The PDK used here is IHP SG13G2 with a modified .lib file: the timing, capacitance and power values were changed, while the .lef, .gds and wire RC files are unchanged. All results below are for the modified .lib, and differ from what the original PDK gives.

<file path="src/rtl/seeg_stim_sequencer.sv">
// SEEG acquisition/stimulation sequencer: decodes command-register writes and
// schedules recording, impedance checks and finite/infinite stimulation trains.
module seeg_stim_sequencer #(
    parameter int ZCHECK_CYCLES = 1024,
    parameter int CNT_W         = 16
) (
    input  logic             clk,
    input  logic             rst,
    input  logic             cmd_valid,
    input  logic [31:0]      cmd_word,
    input  logic [CNT_W-1:0] train_count,
    input  logic             stim_done,
    output logic             rec_en,
    output logic             stim_start,
    output logic             zcheck_en,
    output logic             zcheck_done,
    output logic [2:0]       state,
    output logic             cmd_err
);

    localparam int            ZW    = (ZCHECK_CYCLES > 1) ? $clog2(ZCHECK_CYCLES) : 1;
    localparam logic [ZW-1:0] ZLAST = ZW'(ZCHECK_CYCLES - 1);

    typedef enum logic [2:0] {
        S_IDLE      = 3'd0,
        S_ZCHECK    = 3'd1,
        S_RECORD    = 3'd2,
        S_STIM_FIN  = 3'd3,
        S_STIM_INF  = 3'd4,
        S_STIM_STOP = 3'd5
    } state_e;

    state_e           state_q, state_d, mid_state;
    logic [CNT_W-1:0] train_cnt_q, train_cnt_d;
    logic [ZW-1:0]    zcnt_q, zcnt_d;
    logic             stop_pend_q, stop_pend_d;
    logic             rec_en_q, rec_en_d;
    logic             stim_start_q, stim_start_d;
    logic             zcheck_en_q, zcheck_en_d;
    logic             zcheck_done_q, zcheck_done_d;
    logic             cmd_err_q, cmd_err_d;

    logic do_start_rec, do_stop_rec, do_start_z;
    logic do_start_fin, do_start_inf, do_stop_inf;
    logic any_cmd, accept, reject, launch;
    logic unused_cmd_bits;

    assign do_start_rec = cmd_valid & cmd_word[0];
    assign do_stop_rec  = cmd_valid & cmd_word[1];
    assign do_start_z   = cmd_valid & cmd_word[2];
    assign do_start_fin = cmd_valid & cmd_word[6];
    assign do_start_inf = cmd_valid & cmd_word[7];
    assign do_stop_inf  = cmd_valid & cmd_word[8];
    assign any_cmd      = do_start_rec | do_stop_rec | do_start_z |
                          do_start_fin | do_start_inf | do_stop_inf;

    assign unused_cmd_bits = ^{cmd_word[31:9], cmd_word[5:3]};

    always_comb begin
        mid_state   = state_q;
        state_d     = state_q;
        train_cnt_d = train_cnt_q;
        zcnt_d      = zcnt_q;
        stop_pend_d = stop_pend_q;
        launch      = 1'b0;
        accept      = 1'b0;
        reject      = 1'b0;

        // A completing train is resolved first; the command then sees the resulting state
        if (stim_done) begin
            case (state_q)
                S_STIM_FIN: begin
                    train_cnt_d = train_cnt_q - 1'b1;
                    if (train_cnt_d != '0) launch = 1'b1;
                    else                   mid_state = S_RECORD;
                end
                S_STIM_INF: launch = 1'b1;
                S_STIM_STOP: begin
                    mid_state   = stop_pend_q ? S_IDLE : S_RECORD;
                    stop_pend_d = 1'b0;
                end
                default: ;
            endcase
        end

        state_d = mid_state;
        case (mid_state)
            S_IDLE: begin
                if (do_start_z) begin
                    state_d = S_ZCHECK;
                    zcnt_d  = '0;
                    accept  = 1'b1;
                end else if (do_start_rec) begin
                    state_d = S_RECORD;
                    accept  = 1'b1;
                end else if (any_cmd) begin
                    reject = 1'b1;
                end
            end
            S_ZCHECK: begin
                if (do_stop_rec) begin
                    state_d = S_IDLE;
                    accept  = 1'b1;
                end else begin
                    reject = any_cmd;
                    if (zcnt_q == ZLAST) state_d = S_IDLE;
                    else                 zcnt_d  = zcnt_q + 1'b1;
                end
            end
            S_RECORD: begin
                if (do_stop_rec) begin
                    state_d = S_IDLE;
                    accept  = 1'b1;
                end else if (do_start_fin && train_count != '0) begin
                    state_d     = S_STIM_FIN;
                    train_cnt_d = train_count;
                    launch      = 1'b1;
                    accept      = 1'b1;
                end else if (do_start_inf) begin
                    state_d = S_STIM_INF;
                    launch  = 1'b1;
                    accept  = 1'b1;
                end else if (any_cmd) begin
                    reject = 1'b1;
                end
            end
            S_STIM_FIN, S_STIM_STOP: begin
                if (do_stop_rec) begin
                    state_d     = S_STIM_STOP;
                    stop_pend_d = 1'b1;
                    accept      = 1'b1;
                end else if (any_cmd) begin
                    reject = 1'b1;
                end
            end
            S_STIM_INF: begin
                if (do_stop_rec) begin
                    state_d     = S_STIM_STOP;
                    stop_pend_d = 1'b1;
                    accept      = 1'b1;
                end else if (do_stop_inf) begin
                    state_d = S_STIM_STOP;
                    accept  = 1'b1;
                end else if (any_cmd) begin
                    reject = 1'b1;
                end
            end
            default: state_d = S_IDLE;
        endcase

        rec_en_d      = (state_d == S_RECORD) || (state_d == S_STIM_FIN) ||
                        (state_d == S_STIM_INF) || (state_d == S_STIM_STOP);
        stim_start_d  = launch;
        zcheck_en_d   = (state_d == S_ZCHECK);
        zcheck_done_d = (state_d == S_ZCHECK) && (zcnt_d == ZLAST);
        if (accept)      cmd_err_d = 1'b0;
        else if (reject) cmd_err_d = 1'b1;
        else             cmd_err_d = cmd_err_q;
    end

    always_ff @(posedge clk or posedge rst) begin
        if (rst) begin
            state_q       <= S_IDLE;
            train_cnt_q   <= '0;
            zcnt_q        <= '0;
            stop_pend_q   <= 1'b0;
            rec_en_q      <= 1'b0;
            stim_start_q  <= 1'b0;
            zcheck_en_q   <= 1'b0;
            zcheck_done_q <= 1'b0;
            cmd_err_q     <= 1'b0;
        end else begin
            state_q       <= state_d;
            train_cnt_q   <= train_cnt_d;
            zcnt_q        <= zcnt_d;
            stop_pend_q   <= stop_pend_d;
            rec_en_q      <= rec_en_d;
            stim_start_q  <= stim_start_d;
            zcheck_en_q   <= zcheck_en_d;
            zcheck_done_q <= zcheck_done_d;
            cmd_err_q     <= cmd_err_d;
        end
    end

    assign state       = state_q;
    assign rec_en      = rec_en_q;
    assign stim_start  = stim_start_q;
    assign zcheck_en   = zcheck_en_q;
    assign zcheck_done = zcheck_done_q;
    assign cmd_err     = cmd_err_q;

endmodule

</file>
<file path="config.mk">
export PLATFORM = ihp-sg13g2
export DESIGN_NAME = seeg_stim_sequencer
export DESIGN_NICKNAME = d
export VERILOG_FILES = /design/src/rtl/seeg_stim_sequencer.sv
export SDC_FILE = /design/constraint.sdc
export NUM_CORES = 1
export LEC_CHECK = 0
export BUFFER_PORTS_ARGS = -buffer_cell sg13g2_buf_4
export CORE_MARGIN = 24
export CORE_UTILIZATION = 40
export CTS_BUF_LIST = sg13g2_buf_16
export DETAILED_ROUTE_END_ITERATION = 10
export LIB_FILES = /design/modified/sg13g2_stdcell_typ_1p20V_25C.lib
export PLACE_DENSITY_LB_ADDON = 0.3
export SLEW_MARGIN = 30
export SYNTH_ARGS = -nofsm -noshare
export SYNTH_HDL_FRONTEND = slang
export SYNTH_SLANG_ARGS = --single-unit
</file>
<file path="constraint.sdc">
create_clock -name clk -period 4.3 [get_ports clk]
set_input_delay 0.86 -clock clk [delete_from_list [all_inputs] [get_ports clk]]
set_output_delay 0.86 -clock clk [all_outputs]
set_load 0.01 [all_outputs]
</file>
<file path="ihp-sg13g2_excerpts/config.mk">
# From ihp-sg13g2/config.mk (excerpt)
# A value set with ?= is a default, which the design's own settings replace.
export DONT_USE_CELLS += \
sg13g2_lgcp_1 \
sg13g2_sighold \
sg13g2_slgcp_1 \
sg13g2_dfrbp_2
export CORE_MARGIN ?= 17.5
export PLACE_DENSITY ?= 0.65
export MIN_ROUTING_LAYER    ?= Metal2
export MAX_ROUTING_LAYER    ?= Metal5
</file>
<file path="ihp-sg13g2_excerpts/tech.lef">
# From ihp-sg13g2/lef/sg13g2_tech.lef (excerpt)
LAYER Metal2
  TYPE ROUTING ;
  DIRECTION VERTICAL ;
  PITCH 0.48 ;
  WIDTH 0.20 ;
END Metal2
LAYER Metal3
  TYPE ROUTING ;
  DIRECTION HORIZONTAL ;
  PITCH 0.42 ;
  WIDTH 0.20 ;
END Metal3
LAYER Metal4
  TYPE ROUTING ;
  DIRECTION VERTICAL ;
  PITCH 0.48 ;
  WIDTH 0.20 ;
END Metal4
LAYER Metal5
  TYPE ROUTING ;
  DIRECTION HORIZONTAL ;
  PITCH 0.42 ;
  WIDTH 0.20 ;
END Metal5
# From ihp-sg13g2/lef/sg13g2_stdcell.lef (excerpt)
SITE CoreSite
  CLASS CORE ;
  SIZE 0.48 BY 3.78 ;
END CoreSite
</file>
<file path="ihp-sg13g2_excerpts/setRC.tcl">
# From ihp-sg13g2/setRC.tcl (excerpt)
# kohm/um and pF/um, for estimates until the routed wires are extracted.
set_layer_rc -layer Metal2 -resistance 2.53519E-03 -capacitance 1.69121E-04
set_layer_rc -layer Metal3 -resistance 1.54329E-03 -capacitance 1.82832E-04
set_layer_rc -layer Metal4 -resistance 6.31424E-04 -capacitance 1.66454E-04
set_layer_rc -layer Metal5 -resistance 6.84051E-04 -capacitance 8.57431E-05
set_wire_rc -signal -resistance 2.07259E-03 -capacitance 1.73072E-04
set_wire_rc -clock -resistance 2.48603E-03 -capacitance 1.44812E-04
</file>
<file path="ihp-sg13g2_excerpts/modified/cells.lib">
/* modified .lib: these are not the original PDK's values */
/* An excerpt, not the whole library; the values are the modified ones that the flow read. It holds,
   for a selection of cell families, the type with the most instances after synthesis (run 1). It
   also covers part of the worst setup path after layout (run 1). Some of that path's arcs have
   their delay table, with only the index points near the path's slews and loads. Where several
   tables fit an arc's edges, the slowest sets its delay; tables that set no delay on this path are
   left out. Further tables are examples, with their first few index points only. Other cells,
   attributes and tables are omitted. */
/* /design/modified/sg13g2_stdcell_typ_1p20V_25C.lib (modified) */
library (sg13g2_stdcell_typ_1p20V_25C) {
  delay_model : table_lookup;
  capacitive_load_unit (1,pf);
  leakage_power_unit : "1pW";
  time_unit : "1ns";
  voltage_unit : "1V";
  input_threshold_pct_fall : 50;
  input_threshold_pct_rise : 50;
  nom_voltage : 1.2;
  output_threshold_pct_fall : 50;
  output_threshold_pct_rise : 50;
  slew_lower_threshold_pct_fall : 20;
  slew_lower_threshold_pct_rise : 20;
  slew_upper_threshold_pct_fall : 80;
  slew_upper_threshold_pct_rise : 80;
  power_lut_template (POWER_7x7ds1) {
    variable_1 : input_transition_time;
    variable_2 : total_output_net_capacitance;
  }
  lu_table_template (TIMING_DELAY_7x7ds1) {
    variable_1 : input_net_transition;
    variable_2 : total_output_net_capacitance;
  }
  power_lut_template (passive_POWER_7x1ds1) {
    variable_1 : input_transition_time;
  }
  cell (sg13g2_a21oi_1) {
    area : 9.072;
    cell_leakage_power : 72.1205;
    pin (Y) {
      direction : "output";
      function : "!((A1*A2)+B1)";
      max_capacitance : 0.3;
    }
    pin (A1) {
      direction : "input";
      capacitance : 0.00286322;
    }
    pin (A2) {
      direction : "input";
      capacitance : 0.00289702;
    }
    pin (B1) {
      direction : "input";
      capacitance : 0.00273438;
    }
  }
  cell (sg13g2_a21oi_2) {
    area : 14.5152;
    pin (Y) {
      direction : "output";
      function : "!((A1*A2)+B1)";
      max_capacitance : 0.6;
      timing () {
        related_pin : "B1";
        timing_sense : negative_unate;
        timing_type : combinational;
        when : "(A1 * !A2)";
        cell_fall (TIMING_DELAY_7x7ds1) {
          index_1 ("0.0966, 0.174");
          index_2 ("0.001, 0.0468");
          values ( \
            "0.039857, 0.121188", \
            "0.0502918, 0.155926" \
          );
        }
      }
    }
    pin (A1) {
      direction : "input";
      capacitance : 0.00552239;
    }
    pin (A2) {
      direction : "input";
      capacitance : 0.00577627;
    }
    pin (B1) {
      direction : "input";
      capacitance : 0.0053581;
    }
  }
  cell (sg13g2_and2_1) {
    area : 9.072;
    cell_leakage_power : 64.6767;
    pin (X) {
      direction : "output";
      function : "(A*B)";
      max_capacitance : 0.3;
      timing () {
        related_pin : "A";
        timing_sense : positive_unate;
        timing_type : combinational;
        cell_rise (TIMING_DELAY_7x7ds1) {
          index_1 ("0.0186, 0.0966");
          index_2 ("0.001, 0.0234, 0.039");
          values ( \
            "0.112043, 0.228289, 0.302147", \
            "0.166443, 0.284334, 0.358064" \
          );
        }
      }
    }
    pin (A) {
      direction : "input";
      capacitance : 0.00233916;
    }
    pin (B) {
      direction : "input";
      capacitance : 0.00233323;
    }
  }
  cell (sg13g2_buf_1) {
    area : 7.2576;
    cell_leakage_power : 63.9839;
    pin (X) {
      direction : "output";
      function : "A";
      max_capacitance : 0.3;
      timing () {
        related_pin : "A";
        timing_sense : positive_unate;
        timing_type : combinational;
        cell_fall (TIMING_DELAY_7x7ds1) {
          index_1 ("0.0186, 0.0966, 0.174");
          index_2 ("0.001, 0.0234, 0.039");
          values ( \
            "0.0721967, 0.147811, 0.1956", \
            "0.117109, 0.194726, 0.242606", \
            "0.144427, 0.223946, 0.271975" \
          );
        }
      }
    }
    pin (A) {
      direction : "input";
      capacitance : 0.00178808;
    }
  }
  cell (sg13g2_dfrbpq_1) {
    area : 48.9888;
    cell_leakage_power : 331.835;
    pin (Q) {
      direction : "output";
      function : "IQ";
      max_capacitance : 0.3;
      timing () {
        related_pin : "CLK";
        timing_sense : non_unate;
        timing_type : rising_edge;
        cell_rise (TIMING_DELAY_7x7ds1) {
          index_1 ("0.0186, 0.0966");
          index_2 ("0.001, 0.0234");
          values ( \
            "0.181322, 0.257005", \
            "0.224904, 0.301254" \
          );
        }
      }
    }
    pin (CLK) {
      direction : "input";
      capacitance : 0.00282507;
      internal_power () {
        rise_power (passive_POWER_7x1ds1) {
          index_1 ("0.0186, 0.0966, 0.174");
          values ( \
            "0.0082851, 0.00799537, 0.00801517" \
          );
        }
      }
    }
    pin (D) {
      direction : "input";
      capacitance : 0.00144801;
    }
    pin (RESET_B) {
      direction : "input";
      capacitance : 0.00518839;
    }
    ff (IQ,IQN) {
      clear : "RESET_B'";
      clocked_on : "CLK";
      next_state : "D";
    }
  }
  cell (sg13g2_inv_1) {
    area : 5.4432;
    cell_leakage_power : 27.7214;
    pin (Y) {
      direction : "output";
      function : "!(A)";
      max_capacitance : 0.3;
      timing () {
        related_pin : "A";
        timing_sense : negative_unate;
        timing_type : combinational;
        cell_rise (TIMING_DELAY_7x7ds1) {
          index_1 ("0.0186, 0.0966, 0.174");
          index_2 ("0.001, 0.0234, 0.039");
          values ( \
            "0.0390729, 0.161304, 0.24346", \
            "0.0756835, 0.24202, 0.32745", \
            "0.0939727, 0.305957, 0.40135" \
          );
        }
      }
    }
    pin (A) {
      direction : "input";
      capacitance : 0.00237998;
    }
  }
  cell (sg13g2_mux2_2) {
    area : 19.9584;
    cell_leakage_power : 222.69;
    pin (X) {
      direction : "output";
      function : "(!S*A0)+(S*A1)";
      max_capacitance : 0.6;
      timing () {
        related_pin : "A0";
        timing_sense : positive_unate;
        timing_type : combinational;
        cell_rise (TIMING_DELAY_7x7ds1) {
          index_1 ("0.0186, 0.0966, 0.174");
          index_2 ("0.001, 0.0468, 0.078");
          values ( \
            "0.135017, 0.251643, 0.317961", \
            "0.191533, 0.308831, 0.375039", \
            "0.232592, 0.352351, 0.418539" \
          );
        }
      }
    }
    pin (A0) {
      direction : "input";
      capacitance : 0.00196818;
    }
    pin (A1) {
      direction : "input";
      capacitance : 0.00204144;
    }
    pin (S) {
      direction : "input";
      capacitance : 0.00357995;
    }
  }
  cell (sg13g2_nand2_1) {
    area : 7.2576;
    cell_leakage_power : 30.8733;
    pin (Y) {
      direction : "output";
      function : "!(A*B)";
      max_capacitance : 0.3;
      timing () {
        related_pin : "B";
        timing_sense : negative_unate;
        timing_type : combinational;
        cell_rise (TIMING_DELAY_7x7ds1) {
          index_1 ("0.0966, 0.174");
          index_2 ("0.001, 0.0234, 0.039");
          values ( \
            "0.0841009, 0.214892, 0.286601", \
            "0.10616, 0.270641, 0.350099" \
          );
        }
      }
      internal_power () {
        related_pin : "B";
        rise_power (POWER_7x7ds1) {
          index_1 ("0.0186, 0.0966");
          index_2 ("0.001, 0.0234");
          values ( \
            "0.00163043, 0.00175375", \
            "0.00150292, 0.00163996" \
          );
        }
      }
    }
    pin (A) {
      direction : "input";
      capacitance : 0.00236646;
    }
    pin (B) {
      direction : "input";
      capacitance : 0.00244206;
    }
  }
  cell (sg13g2_nand4_1) {
    area : 10.8864;
    pin (Y) {
      direction : "output";
      function : "!(A*B*C*D)";
      max_capacitance : 0.3;
      timing () {
        related_pin : "B";
        timing_sense : negative_unate;
        timing_type : combinational;
        cell_rise (TIMING_DELAY_7x7ds1) {
          index_1 ("0.3294, 0.6408");
          index_2 ("0.001, 0.0234");
          values ( \
            "0.154936, 0.368204", \
            "0.195745, 0.497781" \
          );
        }
        cell_fall (TIMING_DELAY_7x7ds1) {
          index_1 ("0.3294, 0.6408");
          index_2 ("0.001, 0.0234");
          values ( \
            "0.22889, 0.590593", \
            "0.289238, 0.738171" \
          );
        }
      }
    }
    pin (A) {
      direction : "input";
      capacitance : 0.00235424;
    }
    pin (B) {
      direction : "input";
      capacitance : 0.00246848;
    }
    pin (C) {
      direction : "input";
      capacitance : 0.00248384;
    }
    pin (D) {
      direction : "input";
      capacitance : 0.00245946;
    }
  }
  cell (sg13g2_nor2_1) {
    area : 7.2576;
    cell_leakage_power : 32.3402;
    pin (Y) {
      direction : "output";
      function : "!(A+B)";
      max_capacitance : 0.3;
    }
    pin (A) {
      direction : "input";
      capacitance : 0.00255417;
    }
    pin (B) {
      direction : "input";
      capacitance : 0.00245201;
    }
  }
  cell (sg13g2_nor4_1) {
    area : 10.8864;
    pin (Y) {
      direction : "output";
      function : "!(A+B+C+D)";
      max_capacitance : 0.3;
      timing () {
        related_pin : "A";
        timing_sense : negative_unate;
        timing_type : combinational;
        cell_rise (TIMING_DELAY_7x7ds1) {
          index_1 ("0.0186, 0.0966");
          index_2 ("0.001, 0.0234");
          values ( \
            "0.200455, 0.661901", \
            "0.244209, 0.707004" \
          );
        }
      }
    }
    pin (A) {
      direction : "input";
      capacitance : 0.00250887;
    }
    pin (B) {
      direction : "input";
      capacitance : 0.00252252;
    }
    pin (C) {
      direction : "input";
      capacitance : 0.00249676;
    }
    pin (D) {
      direction : "input";
      capacitance : 0.00237938;
    }
  }
  cell (sg13g2_o21ai_1) {
    area : 9.072;
    cell_leakage_power : 83.5824;
    pin (Y) {
      direction : "output";
      function : "!((A1+A2)*B1)";
      max_capacitance : 0.3;
      timing () {
        related_pin : "B1";
        timing_sense : negative_unate;
        timing_type : combinational;
        when : "(!A1 * A2)";
        cell_fall (TIMING_DELAY_7x7ds1) {
          index_1 ("0.0186, 0.0966, 0.174");
          index_2 ("0.001, 0.0234, 0.039");
          values ( \
            "0.0403029, 0.165556, 0.250384", \
            "0.0677407, 0.217675, 0.30378", \
            "0.0823106, 0.262229, 0.354174" \
          );
        }
      }
      internal_power () {
        related_pin : "B1";
        rise_power (POWER_7x7ds1) {
          index_1 ("0.0186, 0.0966");
          index_2 ("0.001, 0.0234, 0.039");
          values ( \
            "0.00148448, 0.00193465, 0.00192797", \
            "0.00135005, 0.00172776, 0.00176192" \
          );
        }
      }
    }
    pin (A1) {
      direction : "input";
      capacitance : 0.00273096;
    }
    pin (A2) {
      direction : "input";
      capacitance : 0.00270589;
    }
    pin (B1) {
      direction : "input";
      capacitance : 0.0025998;
    }
  }
  cell (sg13g2_or2_1) {
    area : 9.072;
    cell_leakage_power : 67.788;
    pin (X) {
      direction : "output";
      function : "(A+B)";
      max_capacitance : 0.3;
      timing () {
        related_pin : "A";
        timing_sense : positive_unate;
        timing_type : combinational;
        cell_rise (TIMING_DELAY_7x7ds1) {
          index_1 ("0.0186, 0.0966, 0.174");
          index_2 ("0.001, 0.0234, 0.039");
          values ( \
            "0.0980781, 0.212873, 0.288447", \
            "0.162743, 0.278449, 0.354114", \
            "0.204445, 0.321663, 0.397258" \
          );
        }
      }
    }
    pin (A) {
      direction : "input";
      capacitance : 0.00209844;
    }
    pin (B) {
      direction : "input";
      capacitance : 0.00195255;
    }
  }
  cell (sg13g2_xnor2_1) {
    area : 14.5152;
    cell_leakage_power : 66.2208;
    pin (Y) {
      direction : "output";
      function : "!(A^B)";
      max_capacitance : 0.3;
      timing () {
        related_pin : "A";
        timing_sense : non_unate;
        timing_type : combinational;
        cell_rise (TIMING_DELAY_7x7ds1) {
          index_1 ("0.0186, 0.0966, 0.174");
          index_2 ("0.001, 0.0234");
          values ( \
            "0.0908415, 0.311313", \
            "0.136836, 0.365034", \
            "0.165409, 0.411433" \
          );
        }
      }
    }
    pin (A) {
      direction : "input";
      capacitance : 0.00517205;
    }
    pin (B) {
      direction : "input";
      capacitance : 0.00468125;
    }
  }
}
</file>
Results with the modified .lib:
# Cells and area after synthesis (run 1), for the excerpt's cell types
# synth_cells_by_type
lib_cell	n	total_area_um2
o21ai_1	48	435.5
dfrbpq_1	35	1714.6
nand2_1	35	254.0
a21oi_1	21	190.5
nor2_1	19	137.9
inv_1	16	87.1
nor4_1	10	108.9
nand4_1	9	98.0
buf_1	8	58.1
xnor2_1	6	87.1
and2_1	6	54.4
or2_1	6	54.4
mux2_2	1	20.0
a21oi_2	1	14.5
other types (17)	77	903.3
all cells	298	4218.3

# Cell delays on the worst setup path of the routed design (run 1)
# Loads are pin plus wire capacitance. Wire resistance can move a delay away from a plain table lookup.
# layout_launch
kind	in2reg
input_arrival_ns	0.8600
# layout_arcs
lib_cell	arc	edges	wire_delay_in_ns	in_slew_ns	load_pF	cell_delay_ns
buf_4	A -> X	fall -> fall	0.0000	0.0001	0.0075	0.0795
nor4_1	A -> Y	fall -> rise	0.0000	0.0278	0.0082	0.3543
nand4_1	B -> Y	rise -> fall	0.0001	0.3302	0.0151	0.4567
nand4_1	B -> Y	fall -> rise	0.0003	0.3725	0.0061	0.2117
a21oi_2	B1 -> Y	rise -> fall	0.0000	0.1723	0.0193	0.0919
buf_1	A -> X	fall -> fall	0.0003	0.0926	0.0315	0.2166
buf_1	A -> X	fall -> fall	0.0004	0.1416	0.0307	0.2339
buf_1	A -> X	fall -> fall	0.0004	0.1391	0.0206	0.2007
nand2_1	B -> Y	fall -> rise	0.0001	0.1006	0.0036	0.1008
o21ai_1	B1 -> Y	rise -> fall	0.0000	0.0706	0.0025	0.0681
# layout_path_end
arrival_time_ns	2.8759
required_ns	4.3671
setup_slack_ns	1.4912

Results with the modified .lib:
==> results of run 1 <==
==> per-layer routing <==
layer   vias up  share of wire  track usage
Metal5        -         0.0048            0
Metal3       41           0.50       0.0951
Metal4        2          0.030            0
Metal1     1205              -            -
Metal2      973           0.47        0.120
==> through the flow <==
stage,area [um2],util,power (W),cells
6_report,5120,0.510,0.00121,351
5_1_grt,5120,0.510,0.00130,351
4_1_cts,5120,0.510,0.00122,351
3_5_place_dp,4690,0.467,0.000846,337
3_3_place_gp,4690,0.467,0.000844,337
2_1_floorplan,4220,-,0.000725,298
==> state kept, by name, indices dropped and copies added, names as in the netlist <==
register / cells
train_cnt_q: 16
stop_pend_q: 1
cmd_err: 1
zcnt_q: 10
zcheck_done: 1
stim_start: 1
zcheck_en: 1
rec_en: 1
state: 3
==> cell families after synthesis <==
logic type,Yosys count
simple gates,132
mux,1
compound gates,92
xor+xnor,9
flops,35
buf+inv,29
==> synth_stat cells, types with 7 or more instances <==
cell type / number
a21o_1: 9
nor4_1: 10
nor2_1: 19
a21oi_1: 21
nor3_1: 12
inv_1: 16
buf_1: 8
a221oi_1: 7
nand2_1: 35
dfrbpq_1: 35
nand4_1: 9
o21ai_1: 48
nand3_1: 10
==> worst max-delay path, stage by stage <==
cell     delay, ns
buf_4         0.08
nor4_1        0.35
nand4_1       0.46
nand4_1       0.21
a21oi_2       0.09
buf_1         0.22
buf_1         0.23
buf_1         0.20
nand2_1       0.10
o21ai_1       0.07
==> path summary, 6_finish.rpt <==
| kind | from | end | slack [ns] | depth (start not counted) |
|---|---|---|---|---|
| max in group asynchronous | rst | stim_start | 2.44 | 4 |
| min reg2reg | train_cnt_q[12] | train_cnt_q[12] | 0.35 | 1 |
| max | train_count[15] | train_cnt_q[13] | 1.49 | 10 |
| min in group asynchronous | rst | zcnt_q[6] | 1.09 | 2 |
| min | train_cnt_q[12] | train_cnt_q[12] | 0.35 | 1 |
| max reg2reg | train_cnt_q[2] | train_cnt_q[13] | 1.64 | 9 |
==> cell type report <==
cell class,instances,share of cell area
Multi-Input combinational cell,234,0.443
Sequential cell,35,0.335
Timing Repair Buffer,52,0.120
Clock buffer,9,0.0797
Inverter,16,0.0170
Clock inverter,5,0.00531
==> report_power, final <==
group,internal [W],switching [W]
combinational,0.000137,0.000204
clock,0.000269,0.000101
sequential,0.000446,0.0000561
total,0.000852,0.000361
==> results.toml, run 1 <==
[worst_setup_path]
startpoint_type = "primary input"
end_kind = "flop"
cp_data_required_time_ns = 4.37
cp.arrival_ns = 2.88
cp_max_fo = 8
critPathKind = "primary input to flop"

[timing]
final.setup.tns_ns = 0
fanout_violations = 0
period_share = 0.653
worst-slew-pin-transition_ns = 0.529
hold_violations = 0
slew_headroom = 0.789
final_max_slew_viol_count = 0
setup-violations-final = 0
rsz0062_at_grt = "false"
finClkSkew_ns = 0.00127
whs_ns = 0.348
max_freq_mhz = 356
fin_crit_ns = 2.81
timing.final.ws_setup_ns = 1.49

[synth]
synth.area.top_cells = "dfrbpq_1 (41%), o21ai_1 (10%), nand2_1 (6.0%)"
mappedNetlistArea_um2 = 4220
yosys.area.top_type = "dfrbpq_1"
syn_inst = 298
yosysWarnings = 1
synth_ff_type = "dfrbpq_1"
synth_xor_area_frac = 0.0310
post_synth.cell_area_avg_um2 = 14.2
synth_fp_nets = 350
synth_seq_cells = 35
yosysSeqAreaShare = 0.406
synth_comb_area_leader = "simple AND/OR/NAND/NOR gates"
synth_top_area_share = 0.406
yosys.area_share.simple = 0.284
synthMuxAreaShare = 0.00473
yosysUniqueCellTypes = 31
synth_compound_area_frac = 0.218

[grt]
grtUsageTotal = 0.0533
grt.overflow.total = 0
grt_antenna_before_repair = 0
grt_pass1_vias = 2296
grt_max_degree = 9
grt_pass1_wl_mm = 13.6

[floorplanning]
coreArea_um2 = 10000
placementRows = 26
dieArea_um2 = 22700
die_w_um = 151
die_h_um = 151
io_pins = 60
initial_core_util = 0.420
taps = 0

[power_and_ir_drop]
p_leak_nw = 136
peakVddDrop_v = 0.00208
p_per_area_nw_per_um2 = 237

[routing]
ant_nets = 0
first_pass_iters = 4
drt_iter0_drc = 128
wl_mm = 8.13
metal4_length_um = 240
vias = 2221
routed-wl-metal3_mm = 4.04
wl_metal2_mm = 3.81
drc_errors = 0
drt-vias-per-instance = 6.33
avgRoutedWirePerCell_um = 23.2

[clock_tree]
cts_buffer_depth = 2
cts_buffers = 9
cts_resized = 0
cts.hold.buffers_added = 0
cts.sinks = 35
clkTransAtPathRegs_ns = 0.03
cts_tree = "built"
htree_levels = 3
cts_root_buf = "buf_16"
insertion_delay_ns = 0.21
cts_setup_buffers = 0

[placement]
hpwlAfterDp_mm = 6.62
port_buffers = 33
gp_congestion = 0.508
place_ws_ns = 1.31

[layout]
register_area_um2 = 1710
multi_input_area_um2 = 2270
drive_above_1_share = 0.151
antenna-diode-count = 0
final_cell_mix = "o21ai_1 (48), nand2_1 (35), dfrbpq_1 (35)"
fill_cells = 601
area_growth_pct = 21.5
final_nets = 400
final_common_cell = "o21ai_1"

[job]
cap_violations = 0

[outcome]
status = "completed"

[min_path]
hold_path.class = "flop to flop"
No activity file was read; power rests on OpenSTA's default activity.
==> inputs of run 2 (changes only) <==
clock period = 2.79 ns   (was 4.3 ns; I/O delays follow)
Results with the modified .lib:
==> results.toml, run 2 (synthesis results as in run 1) <==
[timing]
finClkSkew_ns = 0.00358
hold_violations = 0
worst-slew-pin-transition_ns = 0.507
timing.final.ws_setup_ns = 0.391
final.setup.tns_ns = 0
slew_headroom = 0.798
setup-violations-final = 0
max_freq_mhz = 417
fanout_violations = 0
period_share = 0.860
final_max_slew_viol_count = 0
fin_crit_ns = 2.40
rsz0062_at_grt = "false"

[clock_tree]
cts_tree = "built"
cts_buffers = 9
cts.hold.buffers_added = 0
clkTransAtPathRegs_ns = 0.03
cts_buffer_depth = 2
cts_root_buf = "buf_16"
cts_resized = 0
cts.sinks = 35
cts_setup_buffers = 0
htree_levels = 3
insertion_delay_ns = 0.22

[worst_setup_path]
critPathKind = "flop to flop"
reg2reg_from = "train_cnt_q[2]"
startpoint_type = "flop"
path_cells = "nor4_2 > nand4_1 > or4_1 > a21oi_2 > buf_1 > buf_1 > nand2_1 > o21ai_1"
crit_top_cell = "buf_1"
slowest_delay_ns = 0.52
reg2reg_slack_ns = 0.39
cp_data_required_time_ns = 2.85
r2r_end = "train_cnt_q[10]"
end_kind = "flop"
r2r_cells = 8
critical-path-top-delay-family = "simple AND/OR/NAND/NOR gates"
critPathSlowestCell = "or4_1"
cp_max_fo = 8
cp_num_buf_inv = 2
cp.arrival_ns = 2.46

[placement]
place_ws_ns = 0.315
gp_congestion = 0.509
hpwlAfterDp_mm = 6.75
port_buffers = 33

[floorplanning]
taps = 0
die_h_um = 151
io_pins = 60
initial_core_util = 0.420
dieArea_um2 = 22700
die_w_um = 151
placementRows = 26
coreArea_um2 = 10000

[layout]
largest_reg_flops = 16
drive_above_1_share = 0.156
fill_cells = 600
multi_input_area_um2 = 2270
final_common_cell = "o21ai_1"
final_cell_mix = "o21ai_1 (48), nand2_1 (35), dfrbpq_1 (35)"
final_nets = 401
antenna-diode-count = 0
area_growth_pct = 21.7
register_area_um2 = 1710
top_register = "train_cnt_q"

[routing]
wl_mm = 8.51
metal4_length_um = 200
wl_metal2_mm = 4.08
drc_errors = 0
first_pass_iters = 4
routed-wl-metal3_mm = 4.23
drt_iter0_drc = 167
drt-vias-per-instance = 6.51
ant_nets = 0
avgRoutedWirePerCell_um = 24.2
vias = 2292

[grt]
grtUsageTotal = 0.0546
grt_antenna_before_repair = 0
grt_max_degree = 9
grt_pass1_wl_mm = 13.8
grt.overflow.total = 0
grt_pass1_vias = 2259

[power_and_ir_drop]
p_per_area_nw_per_um2 = 369
p_leak_nw = 136
peakVddDrop_v = 0.00413

[job]
cap_violations = 0

[min_path]
hold-path-endpoint = "train_cnt_q[12]"
hold_depth = 1
hold_path.class = "flop to flop"
min_from = "train_cnt_q[12]"

[outcome]
status = "completed"
[run 2: per-stage QoR]
step / total power [W] / utilization / hold slack (ns) / area [um2] / std cells
finish: 0.00190 / 0.511 / 0.350 / 5130 / 352
global route: 0.00202 / 0.511 / 0.360 / 5130 / 352
CTS: 0.00190 / 0.511 / 0.351 / 5130 / 352
detailed placement: 0.00131 / 0.468 / 0.342 / 4700 / 338
global placement: 0.00131 / 0.468 / 0.341 / 4700 / 338
floorplan: 0.00112 / - / 0.324 / 4220 / 298
[run 2: worst max path at each step]
stage / from / end / slack [ns] / cells after the start
CTS: train_cnt_q[2] / train_cnt_q[10] / 0.40 / 8
floorplan: rst / cmd_err / 0.76 / 1
detailed placement: train_count[15] / train_cnt_q[5] / 0.31 / 9
global route: train_cnt_q[2] / train_cnt_q[9] / 0.09 / 8
global placement: train_count[15] / train_cnt_q[10] / 0.33 / 9
finish: train_cnt_q[2] / train_cnt_q[10] / 0.39 / 8
[run 2: layout make-up]
class / count / share of cell area
multi-input combinational: 234 / 0.442
sequential: 35 / 0.334
timing repair buffer: 53 / 0.122
clock buffer: 9 / 0.0795
inverter: 16 / 0.0170
clock inverter: 5 / 0.00530
[run 2: power by group]
part	switching, W	total (W)	internal (W)
Clock	0.000168	0.000583	0.000415
Combinational	0.000317	0.000530	0.000213
Sequential	0.0000957	0.000783	0.000687
Total	0.000581	0.00190	0.00132
[run 2: metal layers]
metal / up-vias / track usage / part of all wire
Metal3: 45 / 0.0929 / 0.50
Metal2: 1045 / 0.130 / 0.48
Metal1: 1202 / - / -
Metal5: - / 0 / 0
Metal4: 0 / 0 / 0.024
==> inputs of run 3 (changes only) <==
clock period = 2.9 ns   (was 2.79 ns; I/O delays follow)
Results with the modified .lib:
==> results.toml, run 3 (synthesis results as in run 1) <==
[worst_setup_path]
slowest_delay_ns = 0.51
cp.arrival_ns = 2.51
cp_max_fo = 8
end_kind = "flop"
path_cells = "nor4_2 > nand4_1 > or4_1 > a21oi_2 > buf_1 > buf_1 > nand2_1 > o21ai_1"
r2r_cells = 8
cp_num_buf_inv = 2
critPathSlowestCell = "or4_1"
critical-path-top-delay-family = "simple AND/OR/NAND/NOR gates"
startpoint_type = "flop"
crit_top_cell = "buf_1"
r2r_end = "train_cnt_q[2]"
cp_data_required_time_ns = 2.95
critPathKind = "flop to flop"
reg2reg_from = "train_cnt_q[2]"
crit_start = "train_cnt_q[2]"
reg2reg_slack_ns = 0.44

[clock_tree]
cts_buffers = 9
insertion_delay_ns = 0.22
cts.hold.buffers_added = 0
cts_tree = "built"
cts_setup_buffers = 0
htree_levels = 3
cts_resized = 0
cts_buffer_depth = 2
cts.sinks = 35
clkTransAtPathRegs_ns = 0.03
cts_root_buf = "buf_16"

[routing]
routed-wl-metal3_mm = 4.25
wl_metal2_mm = 4.16
drc_errors = 0
avgRoutedWirePerCell_um = 24.5
wl_mm = 8.64
first_pass_iters = 5
metal4_length_um = 231
vias = 2264
drt-vias-per-instance = 6.41
drt_iter0_drc = 194
ant_nets = 0

[power_and_ir_drop]
p_int_w = 0.00127
combPwrFrac = 0.281
finalPower_w = 0.00182
p_per_area_nw_per_um2 = 354
peakVddDrop_v = 0.00277
p_leak_nw = 137
power_switching_w = 0.000555
clockPowerShare = 0.305
power_frac_seq = 0.414
swShare = 0.305

[floorplanning]
io_pins = 60
die_w_um = 151
taps = 0
dieArea_um2 = 22700
initial_core_util = 0.420
placementRows = 26
die_h_um = 151
coreArea_um2 = 10000

[layout]
fill_cells = 579
antenna-diode-count = 0
final_common_cell = "o21ai_1"
stdcell_area_um2 = 5140
final_nets = 402
final_cell_mix = "o21ai_1 (48), nand2_1 (35), dfrbpq_1 (35)"
area_growth_pct = 21.8
drive_above_1_share = 0.150
largest_reg_flops = 16
top_register = "train_cnt_q"

[timing]
hold_violations = 0
final.setup.tns_ns = 0
whs_ns = 0.348
fanout_violations = 0
fin_crit_ns = 2.46
max_freq_mhz = 406
period_share = 0.849
final_max_slew_viol_count = 0
slew_headroom = 0.799
worst-slew-pin-transition_ns = 0.503
timing.final.ws_setup_ns = 0.439
rsz0062_at_grt = "false"
finClkSkew_ns = 0.00256
setup-violations-final = 0

[min_path]
hold_path.class = "flop to flop"
hold-path-endpoint = "train_cnt_q[12]"
hold_depth = 1
min_from = "train_cnt_q[12]"

[placement]
hpwlAfterDp_mm = 6.84
gp_congestion = 0.508
place_area_um2 = 4700
port_buffers = 33
place_ws_ns = 0.416

[grt]
grt_pass1_wl_mm = 14.0
grt_antenna_before_repair = 0
grt_pass1_vias = 2340
grtUsageTotal = 0.0553
grt.overflow.total = 0
grt_max_degree = 9

[job]
cap_violations = 0

[outcome]
status = "completed"
[run 3: power groups by stage]
stage	logic (W)	clock network (W)	registers (W)
floorplan	0.000342	0	0.000733
global placement	0.000500	0	0.000755
detailed placement	0.000503	0	0.000757
CTS	0.000508	0.000567	0.000753
global route	0.000585	0.000586	0.000770
finish	0.000512	0.000555	0.000753
[run 3: how the worst max path moves through the flow]
stage                      to  slack (ns)  cells after the start
6_report       train_cnt_q[2]        0.44                      8
5_1_grt        train_cnt_q[2]         0.1                      8
4_1_cts        train_cnt_q[2]        0.46                      8
3_5_place_dp   train_cnt_q[2]        0.42                      9
3_3_place_gp   train_cnt_q[6]        0.39                      9
2_1_floorplan         cmd_err        0.85                      1
[run 3: routing by layer]
metal	GRT usage	vias to the layer above	part of all wire
Metal1	-	1198	-
Metal4	0	0	0.027
Metal3	0.0943	37	0.49
Metal2	0.131	1029	0.48
Metal5	0	-	0
[run 3: per-stage QoR]
stage	util	cells
2_1_floorplan	-	298
3_3_place_gp	0.468	339
3_5_place_dp	0.468	339
4_1_cts	0.511	353
5_1_grt	0.511	353
6_report	0.511	353
[run 3: area by class of cell]
type / count / area (um2) / share of cell area
inverters: 16 / 87.1 / 0.0169
repair buffers: 54 / 631 / 0.123
clock inverters: 5 / 27.2 / 0.00530
multi-input cells: 234 / 2270 / 0.442
clock buffers: 9 / 408 / 0.0794
flip-flops and latches: 35 / 1710 / 0.334
